--- config.mk ---
export PLATFORM = ihp-sg13g2
export DESIGN_NAME = ga25_gfx_arbiter
export DESIGN_NICKNAME = d
export VERILOG_FILES = /design/src/rtl/ga25_gfx_arbiter.sv
export SDC_FILE = /design/constraint.sdc
export NUM_CORES = 1
export LEC_CHECK = 0
export BUFFER_PORTS_ARGS = -buffer_cell sg13g2_buf_4
export CAP_MARGIN = 20
export CELL_PAD_IN_SITES_DETAIL_PLACEMENT = 2
export CELL_PAD_IN_SITES_GLOBAL_PLACEMENT = 2
export CORE_MARGIN = 18
export CORE_UTILIZATION = 40
export CTS_BUF_LIST = sg13g2_buf_4 sg13g2_buf_8
export DETAILED_ROUTE_END_ITERATION = 7
export PLACE_DENSITY_LB_ADDON = 0.1
export SLEW_MARGIN = 20
export SYNTH_ARGS = -nofsm -noshare
export SYNTH_HDL_FRONTEND = slang
export SYNTH_SLANG_ARGS = --single-unit
--- constraint.sdc ---
create_clock -name clk -period 3.5 [get_ports clk]
set_input_delay 0.175 -clock clk [delete_from_list [all_inputs] [get_ports clk]]
set_output_delay 0.175 -clock clk [all_outputs]
set_load 0.005 [all_outputs]
--- src/rtl/ga25_gfx_arbiter.sv ---
// ga25_gfx_arbiter: round-robin share of the GFX ROM SDRAM read channel.
// Optional per-port one-entry read cache: define GA25_GFX_ARB_CACHE_EN.
module ga25_gfx_arbiter #(
    parameter int          NUM_PORTS = 4,
    parameter int          ADDR_W    = 22,
    parameter logic [24:0] BASE_ADDR = 25'h0,
    parameter int          TIMEOUT   = 255
) (
    input  logic                        clk,
    input  logic                        reset,
    input  logic [NUM_PORTS-1:0]        req,
    input  logic [NUM_PORTS*ADDR_W-1:0] addr,
    output logic [NUM_PORTS*32-1:0]     data,
    output logic [NUM_PORTS-1:0]        rdy,
    output logic [24:0]                 sdr_addr,
    output logic                        sdr_req,
    input  logic [31:0]                 sdr_data,
    input  logic                        sdr_rdy,
    output logic                        busy,
    output logic                        timeout_err
);

    localparam int PW = (NUM_PORTS > 1) ? $clog2(NUM_PORTS) : 1;
    localparam logic [9:0] WD_LAST = 10'(TIMEOUT - 1);

    localparam logic [1:0] S_IDLE  = 2'd0;
    localparam logic [1:0] S_ISSUE = 2'd1;
    localparam logic [1:0] S_WAIT  = 2'd2;

    logic [1:0]           state;
    logic [NUM_PORTS-1:0] req_d;
    logic [NUM_PORTS-1:0] pend;
    logic [NUM_PORTS-1:0] edge_v;
    logic [24:0]          paddr    [NUM_PORTS];
    logic [24:0]          addr_ext [NUM_PORTS];
    logic [31:0]          dreg     [NUM_PORTS];
    logic [PW-1:0]        ptr;
    logic [PW-1:0]        gnt;
    logic [PW-1:0]        sel;
    logic [PW:0]          cand;
    logic                 sel_v;
    logic [9:0]           wdog;
    logic                 hit;
    logic [31:0]          hit_data;

    assign edge_v = req & ~req_d;
    assign busy   = (state != S_IDLE);

    // Zero-extend each requester address to the 25-bit SDRAM space
    always_comb begin
        for (int i = 0; i < NUM_PORTS; i++) begin
            addr_ext[i] = '0;
            addr_ext[i][ADDR_W-1:0] = addr[i*ADDR_W +: ADDR_W];
        end
    end

    // Round-robin pick: first pending port after the last grant
    always_comb begin
        sel_v = 1'b0;
        sel   = '0;
        cand  = '0;
        for (int k = 1; k <= NUM_PORTS; k++) begin
            cand = {1'b0, ptr} + (PW+1)'(k);
            if (cand >= (PW+1)'(NUM_PORTS))
                cand = cand - (PW+1)'(NUM_PORTS);
            if (!sel_v && pend[cand[PW-1:0]]) begin
                sel_v = 1'b1;
                sel   = cand[PW-1:0];
            end
        end
    end

`ifdef GA25_GFX_ARB_CACHE_EN
    logic [24:0]          ctag [NUM_PORTS];
    logic [31:0]          cdat [NUM_PORTS];
    logic [NUM_PORTS-1:0] cval;

    assign hit      = cval[sel] && (ctag[sel] == paddr[sel]);
    assign hit_data = cdat[sel];

    // Real SDRAM completions refill the granted port's entry
    always_ff @(posedge clk) begin
        if (reset) begin
            cval <= '0;
        end else if (state == S_WAIT && sdr_rdy) begin
            cval[gnt] <= 1'b1;
            ctag[gnt] <= sdr_addr;
            cdat[gnt] <= sdr_data;
        end
    end
`else
    assign hit      = 1'b0;
    assign hit_data = '0;
`endif

    // Request capture, grant FSM, watchdog and response delivery
    always_ff @(posedge clk) begin
        if (reset) begin
            state       <= S_IDLE;
            req_d       <= '0;
            pend        <= '0;
            rdy         <= '0;
            sdr_req     <= 1'b0;
            sdr_addr    <= '0;
            timeout_err <= 1'b0;
            ptr         <= PW'(NUM_PORTS - 1);
            gnt         <= '0;
            wdog        <= '0;
            for (int i = 0; i < NUM_PORTS; i++) begin
                paddr[i] <= '0;
                dreg[i]  <= '0;
            end
        end else begin
            req_d   <= req;
            rdy     <= '0;
            sdr_req <= 1'b0;
            case (state)
                S_IDLE: begin
                    if (sel_v) begin
                        pend[sel] <= 1'b0;
                        ptr       <= sel;
                        if (hit) begin
                            rdy[sel]  <= 1'b1;
                            dreg[sel] <= hit_data;
                        end else begin
                            sdr_addr <= paddr[sel];
                            sdr_req  <= 1'b1;
                            gnt      <= sel;
                            state    <= S_ISSUE;
                        end
                    end
                end
                S_ISSUE: begin
                    wdog  <= '0;
                    state <= S_WAIT;
                end
                S_WAIT: begin
                    if (sdr_rdy) begin
                        dreg[gnt] <= sdr_data;
                        rdy[gnt]  <= 1'b1;
                        state     <= S_IDLE;
                    end else if (wdog == WD_LAST) begin
                        dreg[gnt]   <= 32'hFFFF_FFFF;
                        rdy[gnt]    <= 1'b1;
                        timeout_err <= 1'b1;
                        state       <= S_IDLE;
                    end else begin
                        wdog <= wdog + 10'd1;
                    end
                end
                default: state <= S_IDLE;
            endcase
            // A fresh edge wins over a same-cycle grant clear
            for (int i = 0; i < NUM_PORTS; i++) begin
                if (edge_v[i]) begin
                    pend[i]  <= 1'b1;
                    paddr[i] <= BASE_ADDR | addr_ext[i];
                end
            end
        end
    end

    for (genvar i = 0; i < NUM_PORTS; i++) begin : g_out
        assign data[i*32 +: 32] = dreg[i];
    end

endmodule

==> flow_summary.yaml, run 1 <==
status:
  status: "complete, no violations"
global_routing:
  grt_overflow: 0
  grtUsageTotal: 0.106
  metal4_usage: 0
  grt_first_pass_wirelength_um: 88500
  grt_start_max_net_pins: 9
  grt_pass1_vias: 11300
  use_metal3: 0.159
  busiest_layer: "Metal2"
  antenna_found_initial: 0
  metal2_usage: 0.275
timing:
  tightest_slew_ps: 718
  hold_viol: 0
  setup_viol: 0
  rsz0062_at_grt: "false"
  drv_fanout: 0
  setup_slack_ps: 1520
  max_freq_ghz: 0.504
  slew_violations: 0
  max_slew_margin: 0.714
  fin_crit_ps: 1980
  setup-tns-final_ps: 0
  clock_skew_ps: 12.0
  finalCritPeriodShare: 0.567
final_layout:
  drive_above_1_share: 0.197
  n_antenna_cell: 0
  final_nets: 1970
  area_delta_synth_final_pct: 30.3
drt:
  dr.pass1.iters: 4
  vias: 10200
  dr.first_iter.drc_count: 524
  drc: 0
  wl_per_cell_um: 32.3
  routed_wl_um: 59700
  ant_nets: 0
  viasPerCell: 5.50
clock_network:
  cts_buffer_depth: 3
  cts_buffers: 43
  cts.sinks: 268
  clkSlewWorstSetupHoldPaths_ps: 30
  post-cts-setup-buffer-count: 0
  h-tree-depth: 3
  root_buffer: "buf_8"
  hold_buffers: 0
  cts-resized-gates: 0
  cts_tree: "built"
  clk_latency_ps: 290
critical_path:
  criticalPathCategory: "reg2reg"
  worstPathRequired_ps: 3630
  crit_path_start: "wdog[3]$_SDFFE_PP0P_"
  cp-end-kind: "flip-flop"
  crit_arrival_ps: 2120
  crit-reg2reg-launch: "wdog[3]$_SDFFE_PP0P_"
  crit_end: "dreg[0][21]$_SDFFCE_PN0P_"
  startpoint_type: "flip-flop"
  worst-path-max-fanout: 8
  reg2reg_depth: 7
  rrSetupSlack_ps: 1520
  r2r-end: "dreg[0][21]$_SDFFCE_PN0P_"
logic_synthesis:
  netlist_area_mm2: 0.0220
  ys_warn_count: 1
  synth_seq_cells: 268
  ys_seq_area_frac: 0.596
  syn_inst: 1248
  synthFlopType: "dfrbpq_1"
  ys_types: 34
  synth_area_per_cell_um2: 17.6
place:
  gp_congestion: 0.509
  hpwl_um: 48300
  io_buffer_count: 283
  pre_cts_ws_ps: 1570
die:
  die_x_um: 271
  fp.dieH_um: 271
  pin_count: 287
  core_area_mm2: 0.0540
  die-area_mm2: 0.0733
  start_util: 0.408
  taps: 0
  rows: 61
pwr:
  p_leak_uw: 1.72
  power_uw: 7000
  ir_worst_vdd_mv: 3.92
  p_per_area_mw_per_mm2: 244
run:
  drv_cap: 0
worst_hold_path:
  hold_class: "in2reg"
## power breakdown
group,switching [µW],internal (µW),total [µW]
clock,812,1030,1850
sequential,79.3,4340,4420
combinational,437,293,730
## routing by layer
| layer | share of wire | routed length [µm] |
|---|---|---|
| Metal2 | 0.55 | 32900 |
| Metal3 | 0.42 | 25400 |
| Metal4 | 0.025 | 1480 |
| Metal5 | 0 | 0 |
## per-stage QoR
step,utilization,hold slack (ps),area [µm²],instances
6_report,0.532,47.8,28700,1848
4_1_cts,0.532,19.3,28700,1848
3_3_place_gp,0.510,277,27500,1798
5_1_grt,0.532,5.37,28700,1848
3_5_place_dp,0.510,282,27500,1798
2_1_floorplan,-,265,24000,1517
## area by class of cell
type / instances / area [µm²]
clock buffer: 49 / 1160
fill: 3354 / 25300
timing repair buffer: 399 / 4950
inverter: 158 / 860
clock inverter: 1 / 10.9
tie: 271 / 1970
sequential: 268 / 13100
multi-input combinational: 702 / 6640
## sequential cells by signal (all words and copies together), names as in the netlist
register and cells:
timeout_err 1, rdy 4, gnt 2, sdr_addr 22, state 2, wdog 10, sdr_req 1, pend 4
req_d 4, paddr 88, ptr 2, dreg 128
## synthesized netlist by cell type, types with 2 or more instances
cell,n,area (µm²)
nand3_1,109,989
buf_4,24,348
and2_1,32,290
nand2_1,64,464
a22oi_1,110,1190
a21o_1,20,254
a21oi_1,28,254
or2_1,4,36.3
o21ai_1,203,1840
nor2_1,30,218
buf_8,11,259
buf_16,3,136
inv_1,158,860
buf_1,46,334
nor2b_1,11,99.8
dfrbpq_1,268,13100
nand2b_1,8,72.6
a221oi_1,4,58.1
xor2_1,4,58.1
nor4_1,3,32.7
nor2_2,30,327
and4_1,3,43.5
nor3_1,29,263
nand4_1,2,21.8
or4_1,2,29.0
buf_2,34,308
## placed cells by master (no fill, tap or decap), types with 49 or more instances in the layout
cell type,netlist,final
buf_4,24,283
nand3_1,109,109
dfrbpq_1,268,268
inv_1,158,158
tiehi,1,268
o21ai_1,203,203
nand2_1,64,64
a22oi_1,110,110
buf_1,46,116
buf_8,11,49
## worst max-delay path: stages (launching register included)
cell,delay (ps)
dfrbpq_1,240
and4_1,270
and4_1,270
and2_1,250
buf_1,260
buf_1,280
nor2_2,120
o21ai_1,150
## how the worst min path moves through the flow
stage	start	end	slack, ps	cells past startpoint
6_report	req[2]	req_d[2]$_SDFF_PP0_	50	2
5_1_grt	req[2]	req_d[2]$_SDFF_PP0_	5	2
4_1_cts	req[2]	req_d[2]$_SDFF_PP0_	20	2
3_5_place_dp	dreg[3][26]$_DFFE_PP_	dreg[3][26]$_DFFE_PP_	280	2
3_3_place_gp	dreg[3][17]$_DFFE_PP_	dreg[3][17]$_DFFE_PP_	280	2
2_1_floorplan	req[2]	req_d[2]$_SDFF_PP0_	270	1
## kinds of logic after synthesis
family,after synthesis,synth area share
AND/OR/NAND/NOR,331,0.134
buffers and inverters,276,0.102
multiplexers,1,0.000824
flip-flops,268,0.596
other,2,0.000659
AO/OA/AOI/OAI,365,0.164
XOR/XNOR,5,0.00330
Note: power is estimated with default switching activity, not from simulation.
==> run 2: changes to the inputs <==
--- a/config.mk
+++ b/config.mk
@@ -10,7 +10,7 @@
 export CELL_PAD_IN_SITES_DETAIL_PLACEMENT = 2
 export CELL_PAD_IN_SITES_GLOBAL_PLACEMENT = 2
 export CORE_MARGIN = 18
-export CORE_UTILIZATION = 40
+export CORE_UTILIZATION = 37
 export CTS_BUF_LIST = sg13g2_buf_4 sg13g2_buf_8
 export DETAILED_ROUTE_END_ITERATION = 7
 export PLACE_DENSITY_LB_ADDON = 0.1
==> constraint.sdc (replaced) <==
create_clock -name clk -period 1.96 [get_ports clk]
set_input_delay 0.098 -clock clk [delete_from_list [all_inputs] [get_ports clk]]
set_output_delay 0.098 -clock clk [all_outputs]
set_load 0.005 [all_outputs]
==> run 2 against run 1 <==
Global-route usage up 0.11 points. First-iteration DRC count up 1.9%. Routed wire length up 8.1%. Total power up 82%. Critical endpoint is now dreg[0][9]$_SDFFCE_PN0P_. Clock power up 81%. Die area up 7.0%. Clock skew about the same. Count of clock-buffer cells in the layout up 1.
==> flow_summary.yaml, run 2 (synthesis results as in run 1) <==
die:
  pin_count: 287
  taps: 0
  core_area_mm2: 0.0589
  die_x_um: 280
  rows: 64
  start_util: 0.374
  fp.dieH_um: 280
  die-area_mm2: 0.0784
global_routing:
  grt_first_pass_wirelength_um: 94800
  busiest_layer: "Metal2"
  metal2_usage: 0.281
  grt_overflow: 0
  grt_start_max_net_pins: 9
  metal4_usage: 0.00309
  grtUsageTotal: 0.107
  grt_pass1_vias: 11800
  antenna_found_initial: 0
  use_metal3: 0.156
final_layout:
  fillers: 3676
  top_regs: "dreg (128), paddr (88), sdr_addr (22)"
  n_antenna_cell: 0
  final_nets: 2081
  final_cell_mix: "buf_4 (288), dfrbpq_1 (268), tiehi (268), o21ai_1 (203), inv_1 (159)"
  regMostFlops: "dreg"
  utilization: 0.518
  largest_reg_flops: 128
  final_common_cell: "buf_4"
  area_delta_synth_final_pct: 38.4
  drive_above_1_share: 0.195
critical_path:
  worstPathRequired_ps: 2110
  crit_path_start: "wdog[2]$_SDFFE_PP0P_"
  max_stage_delay_ps: 310
  slowest_stage: "o21ai_1"
  startpoint_type: "flip-flop"
  crit_arrival_ps: 1860
  cp-end-kind: "flip-flop"
  criticalPathCategory: "reg2reg"
  worstPathCellList: "and4_1 > and4_1 > o21ai_1 > buf_1 > buf_1 > nand3_1 > o21ai_1"
  crit-reg2reg-launch: "wdog[2]$_SDFFE_PP0P_"
  worst-path-max-fanout: 8
timing:
  setup_viol: 0
  max_freq_ghz: 0.585
  rsz0062_at_grt: "false"
  max_slew_margin: 0.772
  clock_skew_ps: 11.9
  fin_crit_ps: 1710
  drv_fanout: 0
  hold_viol: 0
  finalCritPeriodShare: 0.873
  setup-tns-final_ps: 0
  tightest_slew_ps: 571
  slew_violations: 0
drt:
  wl_per_cell_um: 32.9
  vias: 10800
  dr.first_iter.drc_count: 534
  viasPerCell: 5.51
  ant_nets: 0
  drc: 0
  dr.pass1.iters: 4
  routed_wl_um: 64500
pwr:
  p_per_area_mw_per_mm2: 417
  ir_worst_vdd_mv: 8.53
  power_uw: 12700
  p_leak_uw: 1.94
clock_network:
  root_buffer: "buf_8"
  cts-resized-gates: 0
  h-tree-depth: 3
  cts.sinks: 268
  post-cts-setup-buffer-count: 0
  cts_buffers: 43
  clkSlewWorstSetupHoldPaths_ps: 30
  cts_tree: "built"
  hold_buffers: 92
  clk_latency_ps: 290
  cts_buffer_depth: 3
place:
  gp_congestion: 0.504
  io_buffer_count: 283
  hpwl_um: 48900
worst_hold_path:
  hold_start: "sdr_data[28]"
  hold_class: "in2reg"
run:
  drv_cap: 0
status:
  status: "complete, no violations"
-- run 2: cell count changes in the layout (fill, tap and decap cells not counted), sizes merged --
cell | previous run | this run
dlygate4sd3 | 0 | 92
buf | 448 | 468
-- run 2: worst paths after layout --
| path | end | slack [ps] | cells past startpoint |
|---|---|---|---|
| setup / recovery | dreg[0][9]$_SDFFCE_PN0P_ | 250 | 7 |
| setup reg to reg | dreg[0][9]$_SDFFCE_PN0P_ | 250 | 7 |
| hold / removal | dreg[0][28]$_SDFFCE_PN0P_ | 60 | 3 |
| hold reg to reg | dreg[3][15]$_DFFE_PP_ | 290 | 2 |
-- run 2: through the flow --
stage	setup slack, ps	hold slack, ps	instances	instance area, µm²
floorplan	667	188	1517	24000
global placement	389	255	1817	27800
detailed placement	264	261	1817	27800
CTS	253	31.5	1960	30500
global route	85.4	36.6	1960	30500
finish	249	60.3	1960	30500
-- run 2: final cells by class --
| cell class | count | area [µm²] | area share |
|---|---|---|---|
| Tie cell | 271 | 1970 | 0.0645 |
| Clock buffer | 50 | 1180 | 0.0387 |
| Inverter | 158 | 860 | 0.0282 |
| Sequential cell | 268 | 13100 | 0.431 |
| Clock inverter | 1 | 5.44 | 0.000179 |
| Timing Repair Buffer | 510 | 6710 | 0.220 |
| Multi-Input combinational cell | 702 | 6640 | 0.218 |
-- run 2: metal layers --
layer | routed length, µm | share of wire
Metal2 | 36600 | 0.57
Metal3 | 26600 | 0.41
Metal4 | 1350 | 0.021
Metal5 | 0 | 0
-- run 2: power by group --
group | internal [µW] | total [µW] | switching (µW)
registers | 7750 | 7910 | 153
logic | 636 | 1460 | 825
clock network | 1880 | 3340 | 1460
-- run 2: critical path: cells and delay by family (launching register included) --
kind                   cells  cell delay (ps)
AO/OA/AOI/OAI              2              370
flip-flops                 1              230
buffers and inverters      2              520
AND/OR/NAND/NOR            3              460
